This design was run with a modified .lib file in place of the original IHP SG13G2 PDK's. Gate delays, capacitances and power were changed (see the excerpt below), so these are not the results of the original IHP SG13G2. The PDK's .lef, .gds and wire RC files are unchanged.

===== config.mk =====
export PLATFORM = ihp-sg13g2
export DESIGN_NAME = mem_arbiter_flat
export DESIGN_NICKNAME = d
export VERILOG_FILES = /design/src/rtl/mem_arbiter_if.sv /design/src/rtl/mem_arbiter.sv /design/src/flat_wrapper.sv
export SDC_FILE = /design/constraint.sdc
export NUM_CORES = 2
export LEC_CHECK = 0
export BUFFER_PORTS_ARGS = -buffer_cell sg13g2_buf_2
export CAP_MARGIN = 10
export CORE_AREA = 25 25 514 517
export DETAILED_ROUTE_END_ITERATION = 7
export DIE_AREA = 0 0 539 542
export GPL_TIMING_DRIVEN = 0
export LIB_FILES = /design/modified/sg13g2_stdcell_typ_1p20V_25C.lib
export SYNTH_ARGS = -nofsm -noshare
export SYNTH_HDL_FRONTEND = slang
export SYNTH_SLANG_ARGS = --single-unit
export TNS_END_PERCENT = 5

===== constraint.sdc =====
create_clock -name clk -period 18.46 [get_ports clk]
set_clock_uncertainty 0.15 [all_clocks]
set_input_delay 0 -clock clk [delete_from_list [all_inputs] [get_ports clk]]
set_output_delay 0 -clock clk [all_outputs]
set_load 0.02 [all_outputs]

===== src/rtl/mem_arbiter_if.sv =====
// mem_arbiter_if: requester-side and main-memory-side signals of mem_arbiter
interface mem_arbiter_if #(
  parameter int LINE_ADDR_LEN = 3,
  parameter int ADDR_LEN = 10
);
  localparam int LINE_W = 32 << LINE_ADDR_LEN;
  logic p0_rd_req, p0_wr_req, p1_rd_req, p1_wr_req;
  logic [ADDR_LEN-1:0] p0_addr, p1_addr, mem_addr;
  logic [LINE_W-1:0] p0_wr_line, p1_wr_line, p0_rd_line, p1_rd_line;
  logic [LINE_W-1:0] mem_wr_line, mem_rd_line;
  logic p0_gnt, p1_gnt, mem_rd_req, mem_wr_req, mem_gnt, busy;
  modport slave (
    input p0_rd_req, p0_wr_req, p0_addr, p0_wr_line,
    input p1_rd_req, p1_wr_req, p1_addr, p1_wr_line,
    input mem_rd_line, mem_gnt,
    output p0_gnt, p0_rd_line, p1_gnt, p1_rd_line,
    output mem_rd_req, mem_wr_req, mem_addr, mem_wr_line, busy
  );
  modport master (
    output p0_rd_req, p0_wr_req, p0_addr, p0_wr_line,
    output p1_rd_req, p1_wr_req, p1_addr, p1_wr_line,
    output mem_rd_line, mem_gnt,
    input p0_gnt, p0_rd_line, p1_gnt, p1_rd_line,
    input mem_rd_req, mem_wr_req, mem_addr, mem_wr_line, busy
  );
endinterface


===== src/rtl/mem_arbiter.sv =====
// mem_arbiter: two-port line arbiter for one slow main memory; MEM_ARBITER_FIXED_PRIO_EN gives p1 fixed priority instead of round-robin
module mem_arbiter #(
  parameter int LINE_ADDR_LEN = 3,
  parameter int ADDR_LEN = 10
) (
  input logic clk,
  input logic rst,
  mem_arbiter_if.slave bus
);
  localparam int LINE_W = 32 << LINE_ADDR_LEN;
  typedef enum logic {IDLE, BUSY} state_t;
  state_t state, state_nxt;
  logic req0, req1, sel, sel_wr, start, done, act;
  logic owner, op_wr;
  logic [ADDR_LEN-1:0] addr_q;
  logic [LINE_W-1:0] line_q, rd0_q, rd1_q;
  assign req0 = bus.p0_rd_req | bus.p0_wr_req;
  assign req1 = bus.p1_rd_req | bus.p1_wr_req;
  assign act = state == BUSY;
  assign start = state == IDLE && (req0 || req1);
  assign done = act && bus.mem_gnt;
  assign sel_wr = sel ? bus.p1_wr_req : bus.p0_wr_req;
`ifdef MEM_ARBITER_FIXED_PRIO_EN
  assign sel = req1;
`else
  logic last_owner;
  assign sel = req0 && req1 ? ~last_owner : req1;
  // remember who started the latest transfer so contention alternates
  always_ff @(posedge clk or posedge rst)
    if (rst) last_owner <= 1'b1;
    else if (start) last_owner <= sel;
`endif
  // state register
  always_ff @(posedge clk or posedge rst)
    if (rst) state <= IDLE;
    else state <= state_nxt;
  // next state: any request starts a transfer, mem_gnt ends it
  always_comb begin
    state_nxt = state == IDLE ? (req0 || req1 ? BUSY : IDLE) : (bus.mem_gnt ? IDLE : BUSY);
  end
  // capture the winning request; writes win over reads on the same port
  always_ff @(posedge clk or posedge rst)
    if (rst) begin
      owner <= 1'b0;
      op_wr <= 1'b0;
      addr_q <= '0;
      line_q <= '0;
    end else if (start) begin
      owner <= sel;
      op_wr <= sel_wr;
      addr_q <= sel ? bus.p1_addr : bus.p0_addr;
      line_q <= sel_wr ? (sel ? bus.p1_wr_line : bus.p0_wr_line) : '0;
    end
  // read completions land in the owner's line register only
  always_ff @(posedge clk or posedge rst)
    if (rst) begin
      rd0_q <= '0;
      rd1_q <= '0;
    end else if (done && !op_wr) begin
      if (owner) rd1_q <= bus.mem_rd_line;
      else rd0_q <= bus.mem_rd_line;
    end
  // outputs: memory side only from registered values and only while busy
  always_comb begin
    bus.busy = act;
    bus.mem_rd_req = act && !op_wr;
    bus.mem_wr_req = act && op_wr;
    bus.mem_addr = act ? addr_q : '0;
    bus.mem_wr_line = act ? line_q : '0;
    bus.p0_gnt = done && !owner;
    bus.p1_gnt = done && owner;
    bus.p0_rd_line = rd0_q;
    bus.p1_rd_line = rd1_q;
  end
endmodule


===== src/flat_wrapper.sv =====
// flat-port wrapper written by rule: the top's interface ports become plain ports
module mem_arbiter_flat 
#(
  parameter int LINE_ADDR_LEN = 3,
  parameter int ADDR_LEN = 10
)
  (clk, rst, bus_p0_rd_req, bus_p0_wr_req, bus_p0_addr, bus_p0_wr_line, bus_p1_rd_req, bus_p1_wr_req, bus_p1_addr, bus_p1_wr_line, bus_mem_rd_line, bus_mem_gnt, bus_p0_gnt, bus_p0_rd_line, bus_p1_gnt, bus_p1_rd_line, bus_mem_rd_req, bus_mem_wr_req, bus_mem_addr, bus_mem_wr_line, bus_busy);
  mem_arbiter_if #(.LINE_ADDR_LEN(LINE_ADDR_LEN), .ADDR_LEN(ADDR_LEN)) bus_i ();
  input logic clk;
  input logic rst;
  input wire logic [$bits(bus_i.p0_rd_req)-1:0] bus_p0_rd_req;
  input wire logic [$bits(bus_i.p0_wr_req)-1:0] bus_p0_wr_req;
  input wire logic [$bits(bus_i.p0_addr)-1:0] bus_p0_addr;
  input wire logic [$bits(bus_i.p0_wr_line)-1:0] bus_p0_wr_line;
  input wire logic [$bits(bus_i.p1_rd_req)-1:0] bus_p1_rd_req;
  input wire logic [$bits(bus_i.p1_wr_req)-1:0] bus_p1_wr_req;
  input wire logic [$bits(bus_i.p1_addr)-1:0] bus_p1_addr;
  input wire logic [$bits(bus_i.p1_wr_line)-1:0] bus_p1_wr_line;
  input wire logic [$bits(bus_i.mem_rd_line)-1:0] bus_mem_rd_line;
  input wire logic [$bits(bus_i.mem_gnt)-1:0] bus_mem_gnt;
  output wire logic [$bits(bus_i.p0_gnt)-1:0] bus_p0_gnt;
  output wire logic [$bits(bus_i.p0_rd_line)-1:0] bus_p0_rd_line;
  output wire logic [$bits(bus_i.p1_gnt)-1:0] bus_p1_gnt;
  output wire logic [$bits(bus_i.p1_rd_line)-1:0] bus_p1_rd_line;
  output wire logic [$bits(bus_i.mem_rd_req)-1:0] bus_mem_rd_req;
  output wire logic [$bits(bus_i.mem_wr_req)-1:0] bus_mem_wr_req;
  output wire logic [$bits(bus_i.mem_addr)-1:0] bus_mem_addr;
  output wire logic [$bits(bus_i.mem_wr_line)-1:0] bus_mem_wr_line;
  output wire logic [$bits(bus_i.busy)-1:0] bus_busy;
  assign bus_i.p0_rd_req = bus_p0_rd_req;
  assign bus_i.p0_wr_req = bus_p0_wr_req;
  assign bus_i.p0_addr = bus_p0_addr;
  assign bus_i.p0_wr_line = bus_p0_wr_line;
  assign bus_i.p1_rd_req = bus_p1_rd_req;
  assign bus_i.p1_wr_req = bus_p1_wr_req;
  assign bus_i.p1_addr = bus_p1_addr;
  assign bus_i.p1_wr_line = bus_p1_wr_line;
  assign bus_i.mem_rd_line = bus_mem_rd_line;
  assign bus_i.mem_gnt = bus_mem_gnt;
  assign bus_p0_gnt = bus_i.p0_gnt;
  assign bus_p0_rd_line = bus_i.p0_rd_line;
  assign bus_p1_gnt = bus_i.p1_gnt;
  assign bus_p1_rd_line = bus_i.p1_rd_line;
  assign bus_mem_rd_req = bus_i.mem_rd_req;
  assign bus_mem_wr_req = bus_i.mem_wr_req;
  assign bus_mem_addr = bus_i.mem_addr;
  assign bus_mem_wr_line = bus_i.mem_wr_line;
  assign bus_busy = bus_i.busy;
  mem_arbiter #(.LINE_ADDR_LEN(LINE_ADDR_LEN), .ADDR_LEN(ADDR_LEN)) u_core (.clk(clk), .rst(rst), .bus(bus_i));
endmodule

===== ihp-sg13g2_excerpts/config.mk =====
# Some lines of ihp-sg13g2/config.mk
# The design's config.mk overrides what is set with ?=.
export DONT_USE_CELLS += \
sg13g2_lgcp_1 \
sg13g2_sighold \
sg13g2_slgcp_1 \
sg13g2_dfrbp_2
export IO_PLACER_V ?= Metal2
export IO_PLACER_H ?= Metal3
export CORE_MARGIN ?= 17.5
export PLACE_DENSITY ?= 0.65
export MIN_ROUTING_LAYER    ?= Metal2
export MAX_ROUTING_LAYER    ?= Metal5

===== ihp-sg13g2_excerpts/tech.lef =====
# Some lines of ihp-sg13g2/lef/sg13g2_tech.lef
LAYER Metal1
  TYPE ROUTING ;
  DIRECTION HORIZONTAL ;
  PITCH 0.42 ;
  WIDTH 0.16 ;
END Metal1
LAYER Metal2
  TYPE ROUTING ;
  DIRECTION VERTICAL ;
  PITCH 0.48 ;
  WIDTH 0.20 ;
END Metal2
LAYER Metal3
  TYPE ROUTING ;
  DIRECTION HORIZONTAL ;
  PITCH 0.42 ;
  WIDTH 0.20 ;
END Metal3
LAYER Metal4
  TYPE ROUTING ;
  DIRECTION VERTICAL ;
  PITCH 0.48 ;
  WIDTH 0.20 ;
END Metal4
LAYER Metal5
  TYPE ROUTING ;
  DIRECTION HORIZONTAL ;
  PITCH 0.42 ;
  WIDTH 0.20 ;
END Metal5
# Some lines of ihp-sg13g2/lef/sg13g2_stdcell.lef
SITE CoreSite
  CLASS CORE ;
  SIZE 0.48 BY 3.78 ;
END CoreSite

===== ihp-sg13g2_excerpts/setRC.tcl =====
# Some lines of ihp-sg13g2/setRC.tcl
# Resistance in kohm and capacitance in pF, per um of wire. Final timing uses extracted values instead.
set_layer_rc -layer Metal2 -resistance 2.53519E-03 -capacitance 1.69121E-04
set_layer_rc -layer Metal3 -resistance 1.54329E-03 -capacitance 1.82832E-04
set_layer_rc -layer Metal4 -resistance 6.31424E-04 -capacitance 1.66454E-04
set_layer_rc -layer Metal5 -resistance 6.84051E-04 -capacitance 8.57431E-05
set_wire_rc -signal -resistance 2.07259E-03 -capacitance 1.73072E-04
set_wire_rc -clock -resistance 2.48603E-03 -capacitance 1.44812E-04

===== ihp-sg13g2_excerpts/modified/cells.lib =====
/* modified .lib (not the original values) */
/* Excerpt of the modified library that the flow read. Cells: for some kinds of gate, the type with
   the most total area after synthesis. It also covers part of the worst setup path after synthesis.
   Delay tables are given for some arcs of that path, cut to the rows and columns near its slews and
   loads. Of an arc's conditions, only those that set its delay on the path are kept. Further tables
   are examples, with their first few index points only. Everything else is left out. */
/* /design/modified/sg13g2_stdcell_typ_1p20V_25C.lib (modified) */
library (sg13g2_stdcell_typ_1p20V_25C) {
  delay_model : table_lookup;
  capacitive_load_unit (1,pf);
  leakage_power_unit : "1pW";
  time_unit : "1ns";
  voltage_unit : "1V";
  input_threshold_pct_fall : 50;
  input_threshold_pct_rise : 50;
  nom_voltage : 1.2;
  output_threshold_pct_fall : 50;
  output_threshold_pct_rise : 50;
  slew_lower_threshold_pct_fall : 20;
  slew_lower_threshold_pct_rise : 20;
  slew_upper_threshold_pct_fall : 80;
  slew_upper_threshold_pct_rise : 80;
  power_lut_template (POWER_7x7ds1) {
    variable_1 : input_transition_time;
    variable_2 : total_output_net_capacitance;
  }
  lu_table_template (TIMING_DELAY_7x7ds1) {
    variable_1 : input_net_transition;
    variable_2 : total_output_net_capacitance;
  }
  power_lut_template (passive_POWER_7x1ds1) {
    variable_1 : input_transition_time;
  }
  cell (sg13g2_a22oi_1) {
    area : 10.8486;
    cell_leakage_power : 144.42;
    pin (Y) {
      direction : "output";
      function : "!((A1*A2)+(B1*B2))";
      max_capacitance : 0.3;
      timing () {
        related_pin : "A1";
        timing_sense : negative_unate;
        timing_type : combinational;
        cell_rise (TIMING_DELAY_7x7ds1) {
          index_1 ("0.0186, 0.0966");
          index_2 ("0.001, 0.0234");
          values ( \
            "0.0675941, 0.231937", \
            "0.102535, 0.27357" \
          );
        }
      }
    }
    pin (A1) {
      direction : "input";
      capacitance : 0.00356915;
    }
    pin (A2) {
      direction : "input";
      capacitance : 0.00356004;
    }
    pin (B1) {
      direction : "input";
      capacitance : 0.00349355;
    }
    pin (B2) {
      direction : "input";
      capacitance : 0.0034677;
    }
  }
  cell (sg13g2_and2_1) {
    area : 9.072;
    cell_leakage_power : 148.619;
    pin (X) {
      direction : "output";
      function : "(A*B)";
      max_capacitance : 0.3;
      timing () {
        related_pin : "A";
        timing_sense : positive_unate;
        timing_type : combinational;
        cell_rise (TIMING_DELAY_7x7ds1) {
          index_1 ("0.0186, 0.0966");
          index_2 ("0.001, 0.0234");
          values ( \
            "0.104087, 0.212079", \
            "0.154625, 0.264145" \
          );
        }
      }
      internal_power () {
        related_pin : "B";
        rise_power (POWER_7x7ds1) {
          index_1 ("0.0186, 0.0966");
          index_2 ("0.001, 0.0234, 0.039");
          values ( \
            "0.00858198, 0.00902399, 0.00902658", \
            "0.00831123, 0.00870691, 0.0088127" \
          );
        }
      }
    }
    pin (A) {
      direction : "input";
      capacitance : 0.00302565;
    }
    pin (B) {
      direction : "input";
      capacitance : 0.00301798;
    }
  }
  cell (sg13g2_buf_2) {
    area : 9.072;
    pin (X) {
      direction : "output";
      function : "A";
      max_capacitance : 0.6;
      timing () {
        related_pin : "A";
        timing_sense : positive_unate;
        timing_type : combinational;
        cell_rise (TIMING_DELAY_7x7ds1) {
          index_1 ("0.0186, 0.0966, 0.174");
          index_2 ("0.001, 0.0468");
          values ( \
            "0.0493401, 0.111058", \
            "0.0822874, 0.144956", \
            "0.103605, 0.167578" \
          );
        }
      }
    }
    pin (A) {
      direction : "input";
      capacitance : 0.003536;
    }
  }
  cell (sg13g2_buf_4) {
    area : 14.5152;
    cell_leakage_power : 394.704;
    pin (X) {
      direction : "output";
      function : "A";
      max_capacitance : 1.2;
      timing () {
        related_pin : "A";
        timing_sense : positive_unate;
        timing_type : combinational;
        cell_rise (TIMING_DELAY_7x7ds1) {
          index_1 ("0.0186, 0.0966, 0.174");
          index_2 ("0.001, 0.0936");
          values ( \
            "0.0623592, 0.128895", \
            "0.0990546, 0.166632", \
            "0.125021, 0.194774" \
          );
        }
      }
    }
    pin (A) {
      direction : "input";
      capacitance : 0.0049979;
    }
  }
  cell (sg13g2_buf_8) {
    area : 23.5872;
    pin (X) {
      direction : "output";
      function : "A";
      max_capacitance : 2.4;
      timing () {
        related_pin : "A";
        timing_sense : positive_unate;
        timing_type : combinational;
        cell_rise (TIMING_DELAY_7x7ds1) {
          index_1 ("0.0186, 0.0966, 0.174");
          index_2 ("0.001, 0.1872");
          values ( \
            "0.049166, 0.113266", \
            "0.0824371, 0.147572", \
            "0.104083, 0.170945" \
          );
        }
      }
    }
    pin (A) {
      direction : "input";
      capacitance : 0.0115638;
    }
  }
  cell (sg13g2_dfrbpq_1) {
    area : 48.9888;
    cell_leakage_power : 495.201;
    pin (Q) {
      direction : "output";
      function : "IQ";
      max_capacitance : 0.3;
      timing () {
        related_pin : "CLK";
        timing_sense : non_unate;
        timing_type : rising_edge;
        cell_rise (TIMING_DELAY_7x7ds1) {
          index_1 ("0.0186, 0.0966");
          index_2 ("0.001, 0.0234, 0.039, 0.0648");
          values ( \
            "0.129739, 0.183891, 0.219844, 0.279496", \
            "0.160923, 0.215553, 0.251601, 0.310956" \
          );
        }
      }
    }
    pin (CLK) {
      direction : "input";
      capacitance : 0.00376676;
      internal_power () {
        rise_power (passive_POWER_7x1ds1) {
          index_1 ("0.0186, 0.0966");
          values ( \
            "0.0138085, 0.0133256" \
          );
        }
      }
    }
    pin (D) {
      direction : "input";
      capacitance : 0.00193068;
    }
    pin (RESET_B) {
      direction : "input";
      capacitance : 0.00691786;
    }
    ff (IQ,IQN) {
      clear : "RESET_B'";
      clocked_on : "CLK";
      next_state : "D";
    }
  }
  cell (sg13g2_inv_1) {
    area : 5.4432;
    cell_leakage_power : 55.4428;
    pin (Y) {
      direction : "output";
      function : "!(A)";
      max_capacitance : 0.3;
      timing () {
        related_pin : "A";
        timing_sense : negative_unate;
        timing_type : combinational;
        cell_rise (TIMING_DELAY_7x7ds1) {
          index_1 ("0.0186, 0.0966");
          index_2 ("0.001, 0.0234");
          values ( \
            "0.0187139, 0.0772562", \
            "0.0362484, 0.115915" \
          );
        }
      }
    }
    pin (A) {
      direction : "input";
      capacitance : 0.00352696;
    }
  }
  cell (sg13g2_mux2_1) {
    area : 18.144;
    cell_leakage_power : 396.606;
    pin (X) {
      direction : "output";
      function : "(!S*A0)+(S*A1)";
      max_capacitance : 0.3;
      timing () {
        related_pin : "S";
        timing_sense : negative_unate;
        timing_type : combinational;
        when : "(A0 * !A1)";
        cell_fall (TIMING_DELAY_7x7ds1) {
          index_1 ("0.0186, 0.0966");
          index_2 ("0.001, 0.0234");
          values ( \
            "0.180189, 0.266089", \
            "0.22359, 0.309396" \
          );
        }
      }
      internal_power () {
        related_pin : "S";
        rise_power (POWER_7x7ds1) {
          index_1 ("0.0186, 0.0966, 0.174");
          index_2 ("0.001, 0.0234, 0.039");
          values ( \
            "0.00807833, 0.00841706, 0.00844153", \
            "0.00799703, 0.00831859, 0.00837057", \
            "0.00796926, 0.00822781, 0.00828263" \
          );
        }
      }
    }
    pin (A0) {
      direction : "input";
      capacitance : 0.00319763;
    }
    pin (A1) {
      direction : "input";
      capacitance : 0.0033173;
    }
    pin (S) {
      direction : "input";
      capacitance : 0.00580786;
    }
  }
  cell (sg13g2_nand2_1) {
    area : 7.2576;
    cell_leakage_power : 98.3072;
    pin (Y) {
      direction : "output";
      function : "!(A*B)";
      max_capacitance : 0.3;
    }
    pin (A) {
      direction : "input";
      capacitance : 0.0031168;
    }
    pin (B) {
      direction : "input";
      capacitance : 0.00321637;
    }
  }
  cell (sg13g2_nand2_2) {
    area : 10.8864;
    pin (Y) {
      direction : "output";
      function : "!(A*B)";
      max_capacitance : 0.6;
      timing () {
        related_pin : "A";
        timing_sense : negative_unate;
        timing_type : combinational;
        cell_fall (TIMING_DELAY_7x7ds1) {
          index_1 ("0.0186, 0.0966");
          index_2 ("0.001, 0.0468, 0.078");
          values ( \
            "0.0297021, 0.137481, 0.208634", \
            "0.0520707, 0.181777, 0.253794" \
          );
        }
      }
    }
    pin (A) {
      direction : "input";
      capacitance : 0.00603895;
    }
    pin (B) {
      direction : "input";
      capacitance : 0.00617018;
    }
  }
  cell (sg13g2_nor2_1) {
    area : 7.2576;
    cell_leakage_power : 114.434;
    pin (Y) {
      direction : "output";
      function : "!(A+B)";
      max_capacitance : 0.3;
    }
    pin (A) {
      direction : "input";
      capacitance : 0.00307109;
    }
    pin (B) {
      direction : "input";
      capacitance : 0.00294825;
    }
  }
  cell (sg13g2_nor3_1) {
    area : 9.072;
    pin (Y) {
      direction : "output";
      function : "!(A+B+C)";
      max_capacitance : 0.3;
      timing () {
        related_pin : "C";
        timing_sense : negative_unate;
        timing_type : combinational;
        cell_rise (TIMING_DELAY_7x7ds1) {
          index_1 ("0.0186, 0.0966");
          index_2 ("0.001, 0.0234");
          values ( \
            "0.0456251, 0.212399", \
            "0.0663402, 0.236816" \
          );
        }
      }
    }
    pin (A) {
      direction : "input";
      capacitance : 0.00304109;
    }
    pin (B) {
      direction : "input";
      capacitance : 0.00305248;
    }
    pin (C) {
      direction : "input";
      capacitance : 0.00292775;
    }
  }
  cell (sg13g2_o21ai_1) {
    area : 9.072;
    cell_leakage_power : 140.57;
    pin (Y) {
      direction : "output";
      function : "!((A1+A2)*B1)";
      max_capacitance : 0.3;
      timing () {
        related_pin : "A1";
        timing_sense : negative_unate;
        timing_type : combinational;
        cell_rise (TIMING_DELAY_7x7ds1) {
          index_1 ("0.0186, 0.0966, 0.174");
          index_2 ("0.001, 0.0234, 0.039");
          values ( \
            "0.0815466, 0.272825, 0.4038", \
            "0.116325, 0.312359, 0.44368", \
            "0.138938, 0.346193, 0.477995" \
          );
        }
      }
    }
    pin (A1) {
      direction : "input";
      capacitance : 0.00340527;
    }
    pin (A2) {
      direction : "input";
      capacitance : 0.00337401;
    }
    pin (B1) {
      direction : "input";
      capacitance : 0.00324173;
    }
  }
  cell (sg13g2_or2_1) {
    area : 9.072;
    cell_leakage_power : 90.767;
    pin (X) {
      direction : "output";
      function : "(A+B)";
      max_capacitance : 0.3;
      timing () {
        related_pin : "A";
        timing_sense : positive_unate;
        timing_type : combinational;
        cell_rise (TIMING_DELAY_7x7ds1) {
          index_1 ("0.0186, 0.0966");
          index_2 ("0.001, 0.0234, 0.039");
          values ( \
            "0.0755314, 0.163937, 0.222137", \
            "0.125331, 0.214438, 0.272709" \
          );
        }
      }
    }
    pin (A) {
      direction : "input";
      capacitance : 0.00249344;
    }
    pin (B) {
      direction : "input";
      capacitance : 0.00232009;
    }
  }
}

(results with the modified .lib)
# [Word level (Yosys, flattened, before mapping)]
# Index checks and enable logic that the tools add are counted.
[totals] regBits=782 in_bits=795 output_inout_bits=783 elab_cells=36
[op_classes] mux=10 n_bitwise=5 n_reduce_logical=13
[ops] cell="$mux 256" n=3
[ops] cell="$mux 10" n=2
[ops] cell="$logic_and 1x1->1" n=8
[ops] cell="$mux 1" n=5
[ops] cell="$reduce_and 2->1" n=2
[ops] cell="$not 1->1" n=3
[ops] cell="$logic_not 1->1" n=2
[ops] cell="$or 1x1->1" n=2
[ops] cell="$logic_or 1x1->1" n=1

# [Longest topological paths before layout]
[logic_depth] word_depth=5 mapped_depth=8 depth_no_buf=4

# [Least setup slack after synthesis]
# No wires, ideal clock.
[synth_timing] path_kind="register to register" start="register u_core.state (netlist: u_core.bus.busy)" end="register u_core.rd0_q[100] (netlist: u_core.bus.p0_rd_line[100])" arrival_time_ns=0.950 required_time_ns=18.205 setup_slack_ns=17.256 path_stages_with_launch=8 path_buffers=4 synth_period_minus_slack_ns=1.204 cell_sequence="dfrbpq_1 > buf_2 > nand2_2 > nor3_1 > buf_2 > buf_8 > buf_4 > mux2_1"
[synth_via] elab_chain_len=3
[synth_lines] item="start: declaration" line="mem_arbiter.sv:12" rtl="state_t state, state_nxt;"
[synth_lines] item="start signal: assignment" line="mem_arbiter.sv:36" rtl="else state <= state_nxt;"
[synth_lines] item="$logic_and 1x1->1" line="mem_arbiter.sv:21" rtl="assign done = act && bus.mem_gnt;"
[synth_lines] item="$logic_and 1x1->1" line="mem_arbiter.sv:59" rtl="end else if (done && !op_wr) begin"
[synth_lines] item="$reduce_and 2->1 (no source line)"
[synth_lines] item="end signal: assignment" line="mem_arbiter.sv:61" rtl="else rd0_q <= bus.mem_rd_line;"
[synth_lines] item="end: declaration" line="mem_arbiter.sv:16" rtl="logic [LINE_W-1:0] line_q, rd0_q, rd1_q;"
# Every way passes these cells.
# A chain may end at the register's enable or synchronous reset.

# [Worst setup path in the final report]
[layout_timing] start="input bus_p0_rd_req" end="register u_core.line_q[142]"
[layout_via] elab_chain_len=5
[layout_lines] item="start: declaration" line="flat_wrapper.sv:11" rtl="input wire logic [$bits(bus_i.p0_rd_req)-1:0] bus_p0_rd_req;"
[layout_lines] item="$or 1x1->1 (*)" line="mem_arbiter.sv:17" rtl="assign req0 = bus.p0_rd_req | bus.p0_wr_req;"
[layout_lines] item="$logic_and 1x1->1" line="mem_arbiter.sv:27" rtl="assign sel = req0 && req1 ? ~last_owner : req1;"
[layout_lines] item="$mux 1" line="mem_arbiter.sv:27"
[layout_lines] item="$mux 256 / $mux 1 (equally long branches)" line="mem_arbiter.sv:52, mem_arbiter.sv:22"
[layout_lines] item="$mux 256" line="mem_arbiter.sv:52" rtl="line_q <= sel_wr ? (sel ? bus.p1_wr_line : bus.p0_wr_line) : '0;"
[layout_lines] item="end signal: assignment" line="mem_arbiter.sv:52"
[layout_lines] item="end: declaration" line="mem_arbiter.sv:16"
# Every way passes the cells marked *; elsewhere a longest branch is shown, timed or not.

# [Cells and area after synthesis, for the excerpt's cell types]
[synth_cells_by_type] cell="dfrbpq_1" n=782 area_um2=38309.2
[synth_cells_by_type] cell="mux2_1" n=512 area_um2=9289.7
[synth_cells_by_type] cell="and2_1" n=523 area_um2=4744.7
[synth_cells_by_type] cell="a22oi_1" n=266 area_um2=2885.7
[synth_cells_by_type] cell="o21ai_1" n=258 area_um2=2340.6
[synth_cells_by_type] cell="nand2_1" n=270 area_um2=1959.6
[synth_cells_by_type] cell="buf_4" n=65 area_um2=943.5
[synth_cells_by_type] cell="buf_8" n=36 area_um2=849.1
[synth_cells_by_type] cell="buf_2" n=78 area_um2=707.6
[synth_cells_by_type] cell="inv_1" n=13 area_um2=70.8
[synth_cells_by_type] cell="nor2_1" n=5 area_um2=36.3
[synth_cells_by_type] cell="nor3_1" n=3 area_um2=27.2
[synth_cells_by_type] cell="or2_1" n=2 area_um2=18.1
[synth_cells_by_type] cell="nand2_2" n=1 area_um2=10.9
[synth_cells_by_type] cell="other types (6)" n=81 area_um2=704.0
[synth_cells_by_type] cell="all cells" n=2895 area_um2=62897.0

# [Worst setup path after synthesis, arc by arc]
# No wires, ideal clock.
[synth_launch] path_kind="register to register" launch_clk_at_ns=0.0000
[synth_path_arcs] cell="dfrbpq_1" arc="CLK->Q" edges="rise->rise" input_transition_ns=0.0000 fanout=2 output_load_pF=0.0236 arc_delay_ns=0.1768 t_out_ns=0.1768
[synth_path_arcs] cell="buf_2" arc="A->X" edges="rise->rise" input_transition_ns=0.0862 fanout=3 output_load_pF=0.0144 arc_delay_ns=0.0963 t_out_ns=0.2731
[synth_path_arcs] cell="nand2_2" arc="A->Y" edges="rise->fall" input_transition_ns=0.0383 fanout=4 output_load_pF=0.0114 arc_delay_ns=0.0612 t_out_ns=0.3342
[synth_path_arcs] cell="nor3_1" arc="C->Y" edges="fall->rise" input_transition_ns=0.0526 fanout=1 output_load_pF=0.0036 arc_delay_ns=0.0742 t_out_ns=0.4084
[synth_path_arcs] cell="buf_2" arc="A->X" edges="rise->rise" input_transition_ns=0.0742 fanout=4 output_load_pF=0.0389 arc_delay_ns=0.1244 t_out_ns=0.5328
[synth_path_arcs] cell="buf_8" arc="A->X" edges="rise->rise" input_transition_ns=0.0786 fanout=10 output_load_pF=0.0560 arc_delay_ns=0.0939 t_out_ns=0.6268
[synth_path_arcs] cell="buf_4" arc="A->X" edges="rise->rise" input_transition_ns=0.0380 fanout=10 output_load_pF=0.0586 arc_delay_ns=0.1131 t_out_ns=0.7398
[synth_path_arcs] cell="mux2_1" arc="S->X" edges="rise->fall" input_transition_ns=0.0653 fanout=1 output_load_pF=0.0019 arc_delay_ns=0.2098 t_out_ns=0.9496
[synth_path_end] arrival_time_ns=0.9496 required_time_ns=18.2054 setup_slack_ns=17.2558

(results with the modified .lib)
==> impl_metrics.csv <==
group,metric,value,unit
cts,cts_max_level,4,
layout,fill_cells,12906,
setup_path,crit_path_start_kind,"input pin",
routing,via_per_inst,6.842,
die,ioPinCount,1578,
layout,finalNetCount,6910,
layout,area_growth,66.40,%
setup_path,slowest_stage,"dlygate4sd3_1",
synthesis,synth_top_flop_cell,"dfrbpq_1",
status,status,"finished, violations left",
setup_path,worstPathArrival,3.03,ns
routing,vias,41970,
synthesis,synth_cell_types,20,
layout,most-common-layout-cells,"buf_2 (1655), dlygate4sd3_1 (1157), dfrbpq_1 (782), and2_1 (523), mux2_1 (512)",
timing,fmax,0.3435,GHz
setup_path,end_kind,"flop",
timing,fin_ws,15.55,ns
placement,pre_cts_ws,15.78,ns
cts,insertion_delay,0.35,ns
layout,layout_commonest_cell,"buf_2",
status,violations,"fanout limit",
die,rows,129,
cts,ctsHoldBuffers,996,
cts,clock-sinks,782,
setup_path,worst-path-max-fanout,8,
die,num_tap_cells,0,
routing,drc,0,
die,die_h,542,microns
placement,hpwl,268400,microns
die,die_x,539,microns
die,initial_utilization,0.2643,
setup_path,path_common_cell,"dlygate4sd3_1",
routing,routed_wl,356400,microns
timing,setup_viol,0,
global_route,track_usage,0.1443,
placement,port_buffers,1577,
cts,cts_tree,"done",
routing,wire_per_inst,58.10,microns
setup_path,cpPeakStageDelay,0.39,ns
setup_path,required,18.58,ns
job,max_cap_viol_count,0,
timing,min_period,2.912,ns
synthesis,syn_area_per_cell,21.73,sq um
cts,ctsRootBufferMaster,"buf_16",
setup_path,crit_type,"in2reg",
synthesis,syn_nets,3690,
pwr,vdd_drop_max,998.3,uV
synthesis,yosysSeqAreaShare,0.6091,
synthesis,yosysWarnings,1,
global_route,overflow,0,
global_route,grt_pass1_wl,439200,microns
timing,hold_viol,0,
timing,tns,0,ns
timing,worst-slew-pin-transition,0.6755,ns
routing,drtIter0Drc,5048,
synthesis,synth_area,62910,sq um
pwr,p_leak,13720,nW
timing,maxSlewHeadroom,0.7306,
timing,timing.hold.ws,0.01155,ns
layout,finish.utilization,0.4397,
global_route,antenna_found_initial,13,
cts,clock_path_buffers,3,
routing,ant_nets,0,
timing,drv_fanout,1,
setup_path,cp_num_buf_inv,11,
setup_path,path_cells,"dlygate4sd3_1 > buf_2 > or2_1 > dlygate4sd3_1 > buf_1 > nand2_1 > buf_4 > buf_8 > buf_1 > buf_2 > buf_1 > a22oi_1 > dlygate4sd3_1 > o21ai_1 > dlygate4sd3_1",
cts,clkTransAtPathRegs,0.03,ns
layout,seqCellArea,38310,sq um
cts,cts_made_buffers,115,
timing,period_share,0.1577,
timing,rsz0062_at_grt,"false",
routing,drt_pre_antenna_iters,6,
synthesis,syn_inst,2895,
setup_path,critPathTopFamily,"buffers and inverters",
die,fp.dieArea,292100,sq um
timing,drv_slew,0,
global_route,grt_max_degree,17,
synthesis,ys_ff_latch,782,
global_route,grt_pass1_vias,39353,
cts,cts_resized,0,
layout,drive_gt1_frac,0.3083,
layout,multi_input_comb_area,21510,sq um
pwr,powerDensity,81.39,nW/um^2
placement,place.gp.congestion,0.7537,
cts,post-cts-setup-buffers,0,
min_path,hold_class,"in2reg",
die,core,238000,sq um
[logic make-up (layout without fill, tap and decap cells)]
kind of cell | count (synthesis) | after routing | share of synthesized area
buf+inv | 253 | 3486 | 0.04913
simple gates | 808 | 808 | 0.1086
other cells | 0 | 6 | 0
compound gates | 540 | 540 | 0.08546
flops | 782 | 782 | 0.6091
mux | 512 | 512 | 0.1477
[state kept, by name, indices dropped and copies added (netlist names)]
signal,flops
u_core.bus.p1_rd_line,256
u_core.bus.p0_rd_line,256
u_core.owner,1
u_core.addr_q,10
u_core.op_wr,1
u_core.last_owner,1
u_core.line_q,256
u_core.bus.busy,1
[power breakdown]
| part | total [mW] | switching (mW) | internal [mW] |
|---|---|---|---|
| logic | 2.38 | 1.34 | 1.04 |
| clock network | 1.83 | 0.701 | 1.12 |
| registers | 4.31 | 0.326 | 3.98 |
[worst min-delay path, stage by stage]
cell and delay [ns]:
buf_2 0.06, a21oi_1 0.07, nand2b_1 0.06, buf_4 0.11, buf_1 0.09, o21ai_1 0.08
[stage by stage]
| stage | cells | cell area, sq um | power [mW] |
|---|---|---|---|
| 3_3_place_gp | 4472 | 77210 | 6.488 |
| 2_1_floorplan | 2895 | 62910 | 5.337 |
| 5_1_grt | 6131 | 104700 | 8.657 |
| 3_5_place_dp | 4840 | 79880 | 6.272 |
| 6_report | 6134 | 104700 | 8.520 |
| 4_1_cts | 5966 | 102000 | 8.265 |
[area by class of cell]
class	count	area share
diodes	6	0.0003120
repair buffers	3103	0.3428
flip-flops and latches	782	0.3660
multi-input cells	1860	0.2055
inverters	13	0.0006760
clock buffers	129	0.05590
plain buffers	240	0.02884
clock inverters	1	0.00006933
[metal layers]
| layer | vias up | global-route usage | routed length, microns |
|---|---|---|---|
| Metal5 | - | 0.001576 | 2931 |
| Metal4 | 319 | 0.02896 | 41860 |
| Metal3 | 3629 | 0.2342 | 158300 |
| Metal2 | 20810 | 0.3223 | 153300 |
| Metal1 | 17212 | - | - |
[worst paths after layout]
kind,from,endpoint,slack (ns),cells past startpoint
max,bus_p0_rd_req,u_core.line_q[142],15.55,15
min,bus_p1_rd_req,u_core.line_q[247],0.01,6
max reg2reg,u_core.last_owner,u_core.line_q[124],15.75,10
min reg2reg,u_core.line_q[92],u_core.line_q[92],0.11,2
max in group asynchronous,rst,u_core.bus.p0_rd_line[18],16.61,8
min in group asynchronous,rst,u_core.bus.p1_rd_line[125],0.33,4
[synthesized netlist by cell type (5+ instances only)]
cell	count	area [sq um]
buf_4	65	943.5
nand2_1	270	1960
buf_1	59	428.2
nor2_1	5	36.29
o21ai_1	258	2341
inv_1	13	70.76
buf_2	78	707.6
a21oi_1	15	136.1
and2_1	523	4745
buf_8	36	849.1
mux2_1	512	9290
dfrbpq_1	782	38310
a22oi_1	266	2886
Note: power is estimated with default switching activity, not from simulation.
